### config.mk
export PLATFORM = asap7
export DESIGN_NAME = rv32_instr_queue_flat
export DESIGN_NICKNAME = d
export VERILOG_FILES = /design/src/rtl/rv32_instr_queue_if.sv /design/src/rtl/rv32_instr_queue.sv /design/src/flat_wrapper.sv
export SDC_FILE = /design/constraint.sdc
export NUM_CORES = 1
export LEC_CHECK = 0
export BUFFER_PORTS_ARGS = -buffer_cell BUFx2_ASAP7_75t_R
export CAP_MARGIN = 10
export CORE_UTILIZATION = 63
export CORNER = BC
export DETAILED_ROUTE_END_ITERATION = 12
export PLACE_DENSITY = 0.91
export RECOVER_POWER = 25
export SKIP_CTS_REPAIR_TIMING = 1
export SLEW_MARGIN = 20
export SYNTH_ARGS = -nofsm -noshare
export SYNTH_HDL_FRONTEND = slang
export SYNTH_SLANG_ARGS = --single-unit
### constraint.sdc
# times in ps, capacitances in fF
create_clock -name clk -period 765 [get_ports clk]
set_clock_uncertainty 10 [all_clocks]
set_input_delay 114.75 -clock clk [delete_from_list [all_inputs] [get_ports clk]]
set_output_delay 114.75 -clock clk [all_outputs]
set_load 0.5 [all_outputs]
### src/rtl/rv32_instr_queue_if.sv
// Fetch-to-decode slot interface for the instruction queue.
// The master side is fetch/decode (drives slot and control); the slave side is the queue.
interface rv32_instr_queue_if #(
    parameter int unsigned DEPTH = 4
) ();
    logic                     flush_in;
    logic                     stall_in;
    logic                     valid_in;
    logic                     exception_in;
    logic [3:0]               exception_cause_in;
    logic                     branch_predicted_taken_in;
    logic [31:0]              pc_in;
    logic [31:0]              instr_in;

    logic                     ready_out;
    logic                     almost_full_out;
    logic                     full_out;
    logic                     empty_out;
    logic [$clog2(DEPTH):0]   count_out;
    logic                     valid_out;
    logic                     exception_out;
    logic [3:0]               exception_cause_out;
    logic                     branch_predicted_taken_out;
    logic [31:0]              pc_out;
    logic [31:0]              instr_out;

    modport master (
        output flush_in, stall_in, valid_in, exception_in, exception_cause_in,
               branch_predicted_taken_in, pc_in, instr_in,
        input  ready_out, almost_full_out, full_out, empty_out, count_out,
               valid_out, exception_out, exception_cause_out,
               branch_predicted_taken_out, pc_out, instr_out
    );

    modport slave (
        input  flush_in, stall_in, valid_in, exception_in, exception_cause_in,
               branch_predicted_taken_in, pc_in, instr_in,
        output ready_out, almost_full_out, full_out, empty_out, count_out,
               valid_out, exception_out, exception_cause_out,
               branch_predicted_taken_out, pc_out, instr_out
    );
endinterface

### src/rtl/rv32_instr_queue.sv
// Instruction queue between fetch and decode: circular buffer of DEPTH slots,
// strict FIFO, flush support, occupancy and almost-full throttle.
// Pointers are one bit wider than the index so full and empty differ on wrap.
module rv32_instr_queue #(
    parameter int unsigned DEPTH       = 4,
    parameter int unsigned ALMOST_FULL = DEPTH - 1
) (
    input  logic                  clk,
    input  logic                  reset,
    rv32_instr_queue_if.slave     bus
);
    localparam int unsigned AW = $clog2(DEPTH);
    localparam logic [AW:0] FULL_CNT = (AW+1)'(DEPTH);
    localparam logic [AW:0] AF_CNT   = (AW+1)'(ALMOST_FULL);

    typedef struct packed {
        logic        valid;
        logic        exception;
        logic [3:0]  cause;
        logic        bp_taken;
        logic [31:0] pc;
        logic [31:0] instr;
    } slot_t;

    slot_t       mem [DEPTH];
    slot_t       in_slot;
    slot_t       head;
    logic [AW:0] wr_ptr;
    logic [AW:0] rd_ptr;
    logic [AW:0] count;
    logic        empty;
    logic        full;
    logic        push;
    logic        pop;

    assign count = wr_ptr - rd_ptr;
    assign empty = (count == '0);
    assign full  = (count == FULL_CNT);

    // full is taken from the registered count only, so a same-cycle pop cannot open a push
    assign push = (bus.valid_in || bus.exception_in) && !full && !bus.flush_in;
    assign pop  = !empty && !bus.stall_in && !bus.flush_in;

    assign in_slot = '{
        valid:     bus.valid_in,
        exception: bus.exception_in,
        cause:     bus.exception_cause_in,
        bp_taken:  bus.branch_predicted_taken_in,
        pc:        bus.pc_in,
        instr:     bus.instr_in
    };

    // Pointer update: reset over flush over push/pop
    always_ff @(posedge clk) begin
        if (reset) begin
            wr_ptr <= '0;
            rd_ptr <= '0;
        end else if (bus.flush_in) begin
            wr_ptr <= '0;
            rd_ptr <= '0;
        end else begin
            if (push) wr_ptr <= wr_ptr + 1'b1;
            if (pop)  rd_ptr <= rd_ptr + 1'b1;
        end
    end

    // Slot storage write; contents need no reset since head outputs are gated by empty
    always_ff @(posedge clk) begin
        if (!reset && push) mem[wr_ptr[AW-1:0]] <= in_slot;
    end

    // Head slot, forced to zero when the queue is empty
    always_comb begin
        head = '0;
        if (!empty) head = mem[rd_ptr[AW-1:0]];
    end

    assign bus.ready_out                  = !full;
    assign bus.almost_full_out            = (count >= AF_CNT);
    assign bus.full_out                   = full;
    assign bus.empty_out                  = empty;
    assign bus.count_out                  = count;
    assign bus.valid_out                  = head.valid;
    assign bus.exception_out              = head.exception;
    assign bus.exception_cause_out        = head.cause;
    assign bus.branch_predicted_taken_out = head.bp_taken;
    assign bus.pc_out                     = head.pc;
    assign bus.instr_out                  = head.instr;
endmodule
### src/flat_wrapper.sv
// flat-port wrapper written by rule: the top's interface ports become plain ports
module rv32_instr_queue_flat 
#(
    parameter int unsigned DEPTH       = 4,
    parameter int unsigned ALMOST_FULL = DEPTH - 1
)
  (clk, reset, bus_flush_in, bus_stall_in, bus_valid_in, bus_exception_in, bus_exception_cause_in, bus_branch_predicted_taken_in, bus_pc_in, bus_instr_in, bus_ready_out, bus_almost_full_out, bus_full_out, bus_empty_out, bus_count_out, bus_valid_out, bus_exception_out, bus_exception_cause_out, bus_branch_predicted_taken_out, bus_pc_out, bus_instr_out);
  rv32_instr_queue_if #(.DEPTH(DEPTH)) bus_i ();
  input  logic clk;
  input  logic reset;
  input wire logic [$bits(bus_i.flush_in)-1:0] bus_flush_in;
  input wire logic [$bits(bus_i.stall_in)-1:0] bus_stall_in;
  input wire logic [$bits(bus_i.valid_in)-1:0] bus_valid_in;
  input wire logic [$bits(bus_i.exception_in)-1:0] bus_exception_in;
  input wire logic [$bits(bus_i.exception_cause_in)-1:0] bus_exception_cause_in;
  input wire logic [$bits(bus_i.branch_predicted_taken_in)-1:0] bus_branch_predicted_taken_in;
  input wire logic [$bits(bus_i.pc_in)-1:0] bus_pc_in;
  input wire logic [$bits(bus_i.instr_in)-1:0] bus_instr_in;
  output wire logic [$bits(bus_i.ready_out)-1:0] bus_ready_out;
  output wire logic [$bits(bus_i.almost_full_out)-1:0] bus_almost_full_out;
  output wire logic [$bits(bus_i.full_out)-1:0] bus_full_out;
  output wire logic [$bits(bus_i.empty_out)-1:0] bus_empty_out;
  output wire logic [$bits(bus_i.count_out)-1:0] bus_count_out;
  output wire logic [$bits(bus_i.valid_out)-1:0] bus_valid_out;
  output wire logic [$bits(bus_i.exception_out)-1:0] bus_exception_out;
  output wire logic [$bits(bus_i.exception_cause_out)-1:0] bus_exception_cause_out;
  output wire logic [$bits(bus_i.branch_predicted_taken_out)-1:0] bus_branch_predicted_taken_out;
  output wire logic [$bits(bus_i.pc_out)-1:0] bus_pc_out;
  output wire logic [$bits(bus_i.instr_out)-1:0] bus_instr_out;
  assign bus_i.flush_in = bus_flush_in;
  assign bus_i.stall_in = bus_stall_in;
  assign bus_i.valid_in = bus_valid_in;
  assign bus_i.exception_in = bus_exception_in;
  assign bus_i.exception_cause_in = bus_exception_cause_in;
  assign bus_i.branch_predicted_taken_in = bus_branch_predicted_taken_in;
  assign bus_i.pc_in = bus_pc_in;
  assign bus_i.instr_in = bus_instr_in;
  assign bus_ready_out = bus_i.ready_out;
  assign bus_almost_full_out = bus_i.almost_full_out;
  assign bus_full_out = bus_i.full_out;
  assign bus_empty_out = bus_i.empty_out;
  assign bus_count_out = bus_i.count_out;
  assign bus_valid_out = bus_i.valid_out;
  assign bus_exception_out = bus_i.exception_out;
  assign bus_exception_cause_out = bus_i.exception_cause_out;
  assign bus_branch_predicted_taken_out = bus_i.branch_predicted_taken_out;
  assign bus_pc_out = bus_i.pc_out;
  assign bus_instr_out = bus_i.instr_out;
  rv32_instr_queue #(.DEPTH(DEPTH), .ALMOST_FULL(ALMOST_FULL)) u_core (.clk(clk), .reset(reset), .bus(bus_i));
endmodule
# Word level (Yosys, flattened, before mapping)

Memories as Yosys holds them, arrays and structs flattened. A register that Yosys moved wholly into a read port is not among the register bits.
Cells that the tools add are included.

Register bits: 6
Bits in latches: 0
RAM bits: 284
ROM bits: 0
Input bits: 75
Output and inout bits: 78
Word-level logic and storage cells: 26
Memories kept: 1

Memories:

| memory     | words | bits a word | read ports | clocked after memory_dff | write ports | RTL line               | source |
|---|---|---|---|---|---|---|---|
| u_core.mem | 4     | 71          | 1          | 1                        | 1           | rv32_instr_queue.sv:25 | `slot_t mem [DEPTH];` |

Add/sub/neg operators: 3
$mul: 0
Div/mod/pow operators: 0
Magnitude comparators: 1
Eq/ne operators: 1
Shift operators: 0
Mux-type cells: 5
Bitwise logic cells: 0
Reductions and logical operators: 13

Operators with widths:

| kind                  | count |
|---|---|
| $mux W71              | 1 |
| $add A3 B1 Y3 const B | 2 |
| $logic_and A1 B1 Y1   | 5 |
| $logic_not A1 Y1      | 5 |
| $mux W2               | 2 |
| $eq A3 B3 Y1 const B  | 1 |
| $ge A3 B2 Y1 const B  | 1 |
| $logic_not A3 Y1      | 1 |
| $sub A3 B3 Y3         | 1 |
| $mux W1               | 2 |
| $reduce_or A2 Y1      | 1 |
| $logic_or A1 B1 Y1    | 1 |

# Depth between registers and ports, before layout

Gate-level depths: netlist of run 1.

Depth after elaboration: 8
Gate-level depth with buffers: 12
Depth with buffers taken out: 9

# Worst setup path after synthesis of run 1

OpenSTA, ideal clock, no wires.

Path kind: register to output
Start: register u_core.wr_ptr[1]
End: output port bus_branch_predicted_taken_out
Arrival time: 204.5 ps
Data required time: 640.2 ps
Slack: 435.7 ps
Stages on the path, launching flop included: 8
Path buffers: 1
Cells stage by stage: DFFHQNx1 -> INVx1 -> FAx1 -> XNOR2x1 -> XOR2x2 -> NAND2x1 -> BUFx2 -> OA21x2

Cells in the longest elaborated chain, start to end: 3

RTL lines:

| item                   | RTL line               | source |
|---|---|---|
| from (decl)            | rv32_instr_queue.sv:28 | `logic [AW:0] wr_ptr;` |
| from (signal assigned) | rv32_instr_queue.sv:62 | `if (push) wr_ptr <= wr_ptr + 1'b1;` |
| $sub A3 B3 Y3          | rv32_instr_queue.sv:36 | `assign count = wr_ptr - rd_ptr;` |
| $logic_not A3 Y1       | rv32_instr_queue.sv:37 | `assign empty = (count == '0);` |
| $mux W71               | rv32_instr_queue.sv:75 | `if (!empty) head = mem[rd_ptr[AW-1:0]];` |
| to (decl)              | flat_wrapper.sv:27     | `output wire logic [$bits(bus_i.branch_predicted_taken_out)-1:0] bus_branch_predicted_taken_out;` |

Every way passes these cells.

# Final worst setup path of run 1

Start: register u_core.wr_ptr[1]
End: memory u_core.mem[1][63] (netlist name)

Cells in the longest elaborated chain, start to end: 8

RTL lines:

| item                              | RTL line               | source |
|---|---|---|
| $sub A3 B3 Y3                     | rv32_instr_queue.sv:36 |  |
| $eq A3 B3 Y1                      | rv32_instr_queue.sv:38 | `assign full = (count == FULL_CNT);` |
| $logic_not A1 Y1                  | rv32_instr_queue.sv:41 | `assign push = (bus.valid_in \|\| bus.exception_in) && !full && !bus.flush_in;` |
| $logic_and A1 B1 Y1 (2 in series) | rv32_instr_queue.sv:41 |  |
| $logic_and A1 B1 Y1               | rv32_instr_queue.sv:69 | `if (!reset && push) mem[wr_ptr[AW-1:0]] <= in_slot;` |
| $mux W1                           | rv32_instr_queue.sv:69 |  |
| $mux W1 (implied by the code)     | rv32_instr_queue.sv:69 |  |
| to (decl)                         | rv32_instr_queue.sv:25 |  |

Several ways; a longest one is shown, not always the timed one.

==> results of run 1 <==
-- final cells by class --
cell class | count | area share, %
inverter | 223 | 4.577
timing repair buffer | 166 | 6.035
tap | 130 | 1.779
clock inverter | 2 | 0.06842
clock buffer | 59 | 4.057
sequential | 292 | 39.97
multi-input combinational | 965 | 43.51
-- stage by stage --
stage,hold slack [ps],cells,setup slack [ps],instance area (um2)
detailed placement,26.24,1776,294.4,204.9
global placement,25.98,1772,299.0,203.8
CTS,26.55,1837,273.5,213.7
finish,26.52,1837,258.6,213.1
floorplan,25.25,1604,435.7,197.0
global route,27.79,1837,257.7,213.1
-- worst max-delay path, cell delays in order (launching register included) --
cell,delay [ps]
DFFHQNx1,47
INVx1,21
FAx1,28
XNOR2x1,20
XOR2x2,27
INVx1,24
AO21x2,92
NOR2x2,137
OA21x2,46
-- logic make-up after synthesis --
kind of cell               after synthesis
adders and majority gates                1
xor gates and xnor gates                 7
and+or+nand+nor                        450
AOI/OAI and AO/OA                      507
buffers and inverters                  347
DFF                                    292
-- worst max-delay path by stage --
| stage | endpoint | slack, ps |
|---|---|---|
| floorplan | bus_branch_predicted_taken_out | 436 |
| global placement | u_core.mem[1][2] | 299 |
| detailed placement | u_core.mem[1][5] | 294 |
| CTS | bus_valid_out | 274 |
| global route | bus_pc_out[9] | 258 |
| finish | u_core.mem[1][63] | 259 |
-- synth_stat cells (all sizes together), types with 2 or more instances --
cell and count:
DFFHQN 292, OR3 74, OA21 213, AND2 5, BUF 124, INV 223
AND3 3, OA211 143, NOR2 145, AO21 148, OR5 2, OR2 2
XOR2 3, OR4 2, XNOR2 4, NAND2 217
-- where the power goes --
group / switching, mW / internal, mW / leakage, nW
combinational: 0.127 / 0.218 / 84.1
clock: 0.206 / 0.278 / 7.33
sequential: 0.0836 / 0.755 / 42.2
-- metal layers --
layer,track usage (%),routed length [um]
M3,22.91,1737
M6,0,0
M5,2.694,135
M2,25.11,1339
M4,3.033,368
M7,0,0
-- sequential cells by signal, indices dropped and copies added (netlist names), named ones only --
signal and flops:
u_core.mem 284, u_core.wr_ptr 3, u_core.rd_ptr 3
==> impl_metrics.json, run 1 <==
{
  "h-tree-depth": 2,
  "ys_seq_area_share_pct": 43.23,
  "ios": 153,
  "worstHoldEndpoint": "u_core.mem[1][36]",
  "critical_path_class": "reg2reg",
  "maxCapViolCount": 0,
  "worstSetupStartpointType": "flip-flop",
  "worstReg2RegEnd": "u_core.mem[1][63]",
  "clock-sinks": 292,
  "grt_pass1_vias": 12510,
  "synth_compound_area_share_pct": 26.28,
  "rsz0062_at_grt": "false",
  "outcome": "complete, no violations",
  "grt_pass1_wl_um": 5773,
  "vias": 13430,
  "numCtsBuffers": 35,
  "synthAdderAreaFrac_pct": 0.1036,
  "p_total_mw": 1.667,
  "area_growth_pct": 8.179,
  "holdCritPathClass": "reg2reg",
  "synth_seq_cells": 292,
  "hold_path.startpoint": "u_core.mem[1][36]",
  "antenna_cells": 0,
  "first_pass_iters": 4,
  "place.gp.congestion": 0.5320,
  "max_freq_mhz": 1975,
  "synth_top_area_share_pct": 43.23,
  "worst-r2r-setup-slack_ps": 259,
  "syn_area_um2": 197.0,
  "wl_um": 3580,
  "clk_path_buf_depth": 3,
  "crit_start": "u_core.wr_ptr[1]",
  "insertion_delay_ps": 71,
  "fin_util_pct": 68.97,
  "grt_usage_pct": 11.06,
  "ant_nets": 0,
  "syn-instance-count": 1604,
  "drive_gt1_share_pct": 35.21,
  "hold_depth": 1,
  "core-area_um2": 309.0,
  "syn_avg_cell_area_um2": 0.1228,
  "setup_viol": 0,
  "dp_hpwl_um": 2186,
  "rr_startpoint": "u_core.wr_ptr[1]",
  "gr-total-overflow": 0,
  "ff_latch_area_um2": 85.18,
  "synthArstFlopShare_pct": 0,
  "yosysWarnings": 1,
  "synth_top_flop_cell": "DFFHQNx1",
  "yosys.area_share.xor_xnor_pct": 0.5774,
  "synth_simple_gate_area_share_pct": 20.03,
  "vias_per_cell": 7.309,
  "power_density_mw_per_mm2": 7825,
  "crit_fanout": 74,
  "fill_cells": 1549,
  "start_util_pct": 63.76,
  "worstMarginPinSlew_ps": 303.6,
  "yosys.area.top_type": "DFFHQNx1",
  "cts_tree": "built",
  "multi_input_area_um2": 92.71,
  "dieArea_um2": 387.4,
  "netlist_top_cells_area": "DFFHQNx1, OA21x2, NAND2x1, OA211x2, AO21x1",
  "synth.net_count": 1680,
  "clockRootBuffer": "BUFx4",
  "clk_pin_slew_ps": 12,
  "rows": 65,
  "synth_comb_area_leader": "compound AO/OA/AOI/OAI gates",
  "drt_iter0_markers": 363,
  "relSlewSlack_pct": 5.118,
  "drv_slew": 0,
  "fin_setup_tns_ps": 0,
  "required_ps": 821,
  "arrival_ps": 562,
  "fin_crit_sh_pct": 66.19,
  "post_drt_wl_per_cell_um": 1.949,
  "portBuffers": 152,
  "mostFrequentLayoutCells": "DFFHQNx1, INVx1, NAND2x1",
  "fin_crit_ps": 506.4,
  "grt_start_max_net_pins": 105,
  "p_leak_nw": 133.6,
  "end_kind": "flip-flop",
  "ir_worst_vdd_uv": 1856,
  "final_common_cell": "DFFHQNx1",
  "hold_viol": 0,
  "drc_errors": 0,
  "reg2reg_depth": 8,
  "chipWidth_um": 19.68,
  "synth_cell_types": 25,
  "fin_nets": 1759,
  "die_h_um": 19.68
}
Note: power is estimated with default switching activity, not from simulation.
==> run 2: changes to the inputs <==
CORE_UTILIZATION = 54   (was 63)
PLACE_DENSITY = 0.83   (was 0.91)
clock period = 410 ps   (was 765 ps; I/O delays follow)
==> run 2 against run 1 <==
Against the previous run: the flow now finishes with violations (max-slew violations); worst setup slack got worse by 260 ps; critical path depth rose by 1; clock power rose by 75%.
==> impl_metrics.json, run 2 (synthesis results as in run 1) <==
{
  "outcome": "finished with violations",
  "violations": "max-slew violations",
  "drive_gt1_share_pct": 38.18,
  "crit_fanout": 78,
  "chipWidth_um": 21.10,
  "swShare_pct": 25.64,
  "die_h_um": 21.10,
  "clk_pin_slew_ps": 12,
  "dp_slack_ps": 78.85,
  "setup_viol": 0,
  "hold_depth": 3,
  "first_pass_iters": 5,
  "hold_viol": 0,
  "clk_path_buf_depth": 3,
  "numCtsBuffers": 35,
  "end_kind": "flip-flop",
  "start_util_pct": 54.67,
  "ios": 153,
  "dp_hpwl_um": 2283,
  "setup_slack_ps": 0.4453,
  "required_ps": 465,
  "rows": 70,
  "dp_cells": 1793,
  "drv_slew": 33,
  "fin_setup_tns_ps": 0,
  "grt_pass1_wl_um": 6089,
  "clkPwrFrac_pct": 27.6,
  "clock-sinks": 292,
  "layoutNonFillerInstCount": 1929,
  "portBuffers": 152,
  "p_leak_nw": 136.5,
  "relSlewSlack_pct": -4.267,
  "h-tree-depth": 2,
  "largest_reg_flops": 284,
  "rsz0062_at_grt": "false",
  "drc_errors": 0,
  "fin_nets": 1839,
  "post_drt_wl_per_cell_um": 1.986,
  "ir_worst_vdd_uv": 4366,
  "core-area_um2": 360.3,
  "clockRootBuffer": "BUFx4",
  "insertion_delay_ps": 69,
  "fin_crit_ps": 409.6,
  "power_density_mw_per_mm2": 14030,
  "worstSetupStartpointType": "flip-flop",
  "p_seq_share_pct": 50.9,
  "cts_tree": "built",
  "place.gp.congestion": 0.5427,
  "fin_crit_sh_pct": 99.89,
  "antenna_cells": 0,
  "critical_path_class": "reg2reg",
  "holdCritPathClass": "in2reg",
  "p_switching_uw": 786.8,
  "wl_um": 3831,
  "dieArea_um2": 445.1,
  "grt_pass1_vias": 12550,
  "reg2reg_depth": 9,
  "placed_cell_area_um2": 205.2,
  "final_area_um2": 218.6,
  "gr-total-overflow": 0,
  "p_int_mw": 2.281,
  "arrival_ps": 465,
  "p_total_mw": 3.068,
  "ant_nets": 0,
  "final_common_cell": "DFFHQNx1",
  "maxCapViolCount": 0,
  "grt_usage_pct": 10.13,
  "mostFrequentLayoutCells": "DFFHQNx1, BUFx2, INVx1",
  "worstMarginPinSlew_ps": 333.7,
  "vias": 13630,
  "area_growth_pct": 10.99,
  "drt_iter0_markers": 343,
  "max_freq_mhz": 2442,
  "grt_start_max_net_pins": 105,
  "p_comb_share_pct": 21.5,
  "vias_per_cell": 7.066
}
## run 2: path summary, 6_finish.rpt
kind	from	to	slack, ps
worst max-delay path	u_core.wr_ptr[1]	u_core.mem[0][4]	0.4
worst min-delay path	bus_instr_in[5]	u_core.mem[3][5]	9
worst max register to register	u_core.wr_ptr[1]	u_core.mem[0][4]	0.4
worst min register to register	u_core.mem[1][36]	u_core.mem[1][36]	26
## run 2: power groups by stage
stage	Clock (mW)	Combinational (mW)	Sequential, mW
final	0.846	0.659	1.56
after global routing	0.886	0.694	1.57
after floorplan	0	0.557	1.58
after global placement	0	0.630	1.59
after CTS	0.851	0.641	1.56
after detailed placement	0	0.637	1.59
## run 2: layer usage
metal	wire length, um	GRT usage [%]	vias to the layer above
M7	0	0	-
M6	0	0	0
M5	146	3.037	0
M4	370	2.375	135
M3	1845	19.95	716
M2	1467	24.15	7237
M1	-	-	5542
## run 2: metrics by stage
| step | hold slack [ps] | utilization (%) |
|---|---|---|
| 2_1_floorplan | 25.25 | - |
| 3_3_place_gp | 26.25 | 56.94 |
| 3_5_place_dp | 26.19 | 56.94 |
| 4_1_cts | -5.157 | 59.21 |
| 5_1_grt | 4.653 | 60.68 |
| 6_report | 9.417 | 60.68 |
## run 2: final cells by class
type,instances,area [um2]
Clock inverter,4,0.3353
Fill cell,1853,141.6
Sequential cell,292,85.18
Multi-Input combinational cell,966,92.82
Tap cell,140,4.082
Clock buffer,59,7.815
Inverter,223,9.754
Timing Repair Buffer,245,18.65
## run 2: worst max-delay path, cell delays in order, from the launching register on
cell and delay, ps:
DFFHQNx1 48, INVx1 21, FAx1 28, XNOR2x1 20
XOR2x2 36, INVx1 24, AOI211x1 17, BUFx2 86
NOR2x1 25, AO21x1 22
==> run 3: changes to the inputs <==
BUFFER_PORTS_ARGS = -buffer_cell BUFx4_ASAP7_75t_R   (was -buffer_cell BUFx2_ASAP7_75t_R)
==> run 3 against run 2 <==
Against the previous run: the flow now finishes without violations; cell area rose by 2.8%; critical path depth did not move; worst setup slack improved by 20 ps; die area did not move; via count barely moved; routed wire length rose by 0.39%; first-iteration DRC count fell by 21%; sequential power barely moved; worst hold slack got worse by 6.0 ps; critical endpoint is now u_core.mem[3][9].
==> impl_metrics.json, run 3 (synthesis results as in run 1) <==
{
  "outcome": "complete, no violations",
  "clk_path_buf_depth": 3,
  "arrival_ps": 445,
  "relSlewSlack_pct": 10.95,
  "clockRootBuffer": "BUFx4",
  "portBuffers": 152,
  "hold_path.startpoint": "bus_pc_in[8]",
  "area_growth_pct": 14.14,
  "drv_slew": 0,
  "chipWidth_um": 21.10,
  "grt_start_max_net_pins": 89,
  "wl_m2_um": 1533,
  "holdCritPathClass": "in2reg",
  "rows": 70,
  "setup_viol": 0,
  "cpMostUsedCell": "INVx1",
  "clock-sinks": 292,
  "post_drt_wl_per_cell_um": 1.991,
  "crit_chain": "INVx1 -> FAx1 -> XNOR2x1 -> XOR2x2 -> INVx1 -> AOI21x1 -> BUFx2 -> NOR2x1 -> AO21x1",
  "hold_viol": 0,
  "dp_cells": 1802,
  "grt_pass1_vias": 12330,
  "wl_um": 3846,
  "vias": 13630,
  "gr-total-overflow": 0,
  "worstSetupStartpointType": "flip-flop",
  "ant_nets": 0,
  "dr_wl_m3_um": 1829,
  "numCtsBuffers": 34,
  "grt_pass1_wl_um": 6056,
  "required_ps": 466,
  "cpPeakStageDelay_ps": 89,
  "grt_usage_pct": 10.05,
  "fin_setup_tns_ps": 0,
  "worstReg2RegEnd": "u_core.mem[3][9]",
  "end_kind": "flip-flop",
  "place.gp.congestion": 0.5425,
  "clk_pin_slew_ps": 12,
  "largest_reg_flops": 284,
  "drive_gt1_share_pct": 38.17,
  "rsz0062_at_grt": "false",
  "mostFrequentLayoutCells": "DFFHQNx1, INVx1, NAND2x1",
  "cts_tree": "built",
  "layoutNonFillerInstCount": 1932,
  "worstHoldEndpoint": "u_core.mem[0][40]",
  "final_common_cell": "DFFHQNx1",
  "maxCapViolCount": 0,
  "core-area_um2": 360.3,
  "vias_per_cell": 7.053,
  "placed_cell_area_um2": 210.7,
  "p_total_mw": 3.189,
  "fin_nets": 1845,
  "critical_path_class": "reg2reg",
  "insertion_delay_ps": 71,
  "slowest_stage": "BUFx2",
  "fin_util_pct": 62.40,
  "dp_hpwl_um": 2377,
  "antenna_cells": 0,
  "drc_errors": 0,
  "crit_fanout": 72,
  "h-tree-depth": 2,
  "ios": 153,
  "final_area_um2": 224.8,
  "max_freq_mhz": 2569,
  "p_leak_nw": 144.6,
  "ir_worst_vdd_uv": 4256,
  "fin_crit_ps": 389.2,
  "hold_depth": 2,
  "wl_m4_um": 348,
  "drt_iter0_markers": 271,
  "power_density_mw_per_mm2": 14180,
  "worst-r2r-setup-slack_ps": 21,
  "die_h_um": 21.10,
  "first_pass_iters": 4,
  "worstMarginPinSlew_ps": 285.0,
  "rr_startpoint": "u_core.wr_ptr[1]",
  "start_util_pct": 54.67,
  "reg2reg_depth": 9,
  "dieArea_um2": 445.1,
  "fin_crit_sh_pct": 94.93
}
## run 3: changes by cell type in the layout (fill, tap and decap cells not counted), sizes merged
cell  before  now
BUF      304  311
INV      227  223
## run 3: power breakdown
part           switching [mW]  internal [mW]  total [mW]
combinational           0.242          0.436       0.679
clock                   0.381          0.567       0.948
sequential              0.154           1.41        1.56
total                   0.777           2.41        3.19
## run 3: layout make-up
class,count,area [um2]
well taps,140,4.082
repair buffers,252,23.81
multi-input cells,966,92.79
inverters,223,9.754
fillers,1829,135.4
clock buffers,59,9.215
flip-flops and latches,292,85.18
## run 3: metrics by stage
step                      hold slack, ps  setup WS (ps)
after floorplan                    25.25          134.0
final                              3.367          20.77
after CTS                         -3.242         -6.614
after global routing           -0.005565          10.28
after detailed placement           26.38          71.65
after global placement             25.99          76.08
## run 3: worst max-delay path: cells and delay by family (launching register included)
| kind | cells | cell delay, ps |
|---|---|---|
| buffers and inverters | 3 | 135 |
| AOI/OAI and AO/OA | 2 | 35 |
| xor gates and xnor gates | 2 | 56 |
| adders and majority gates | 1 | 27 |
| and+or+nand+nor | 1 | 22 |
| DFF | 1 | 48 |
## run 3: worst max path at each step
| stage | from | end | cells after the start |
|---|---|---|---|
| 4_1_cts | u_core.wr_ptr[1] | bus_pc_out[25] | 8 |
| 3_3_place_gp | u_core.wr_ptr[1] | bus_pc_out[25] | 8 |
| 2_1_floorplan | u_core.wr_ptr[1] | bus_branch_predicted_taken_out | 7 |
| 6_report | u_core.wr_ptr[1] | u_core.mem[3][9] | 9 |
| 5_1_grt | u_core.wr_ptr[1] | bus_exception_cause_out[2] | 8 |
| 3_5_place_dp | u_core.wr_ptr[1] | bus_pc_out[25] | 8 |
## run 3: metal layers
layer / part of all wire, % / global-route usage, % / vias up
M7: 0 / 0 / -
M2: 40 / 23.76 / 7274
M5: 3.5 / 2.858 / 2
M6: 0 / 0 / 0
M4: 9.0 / 2.840 / 127
M1: - / - / 5551
M3: 48 / 19.69 / 673
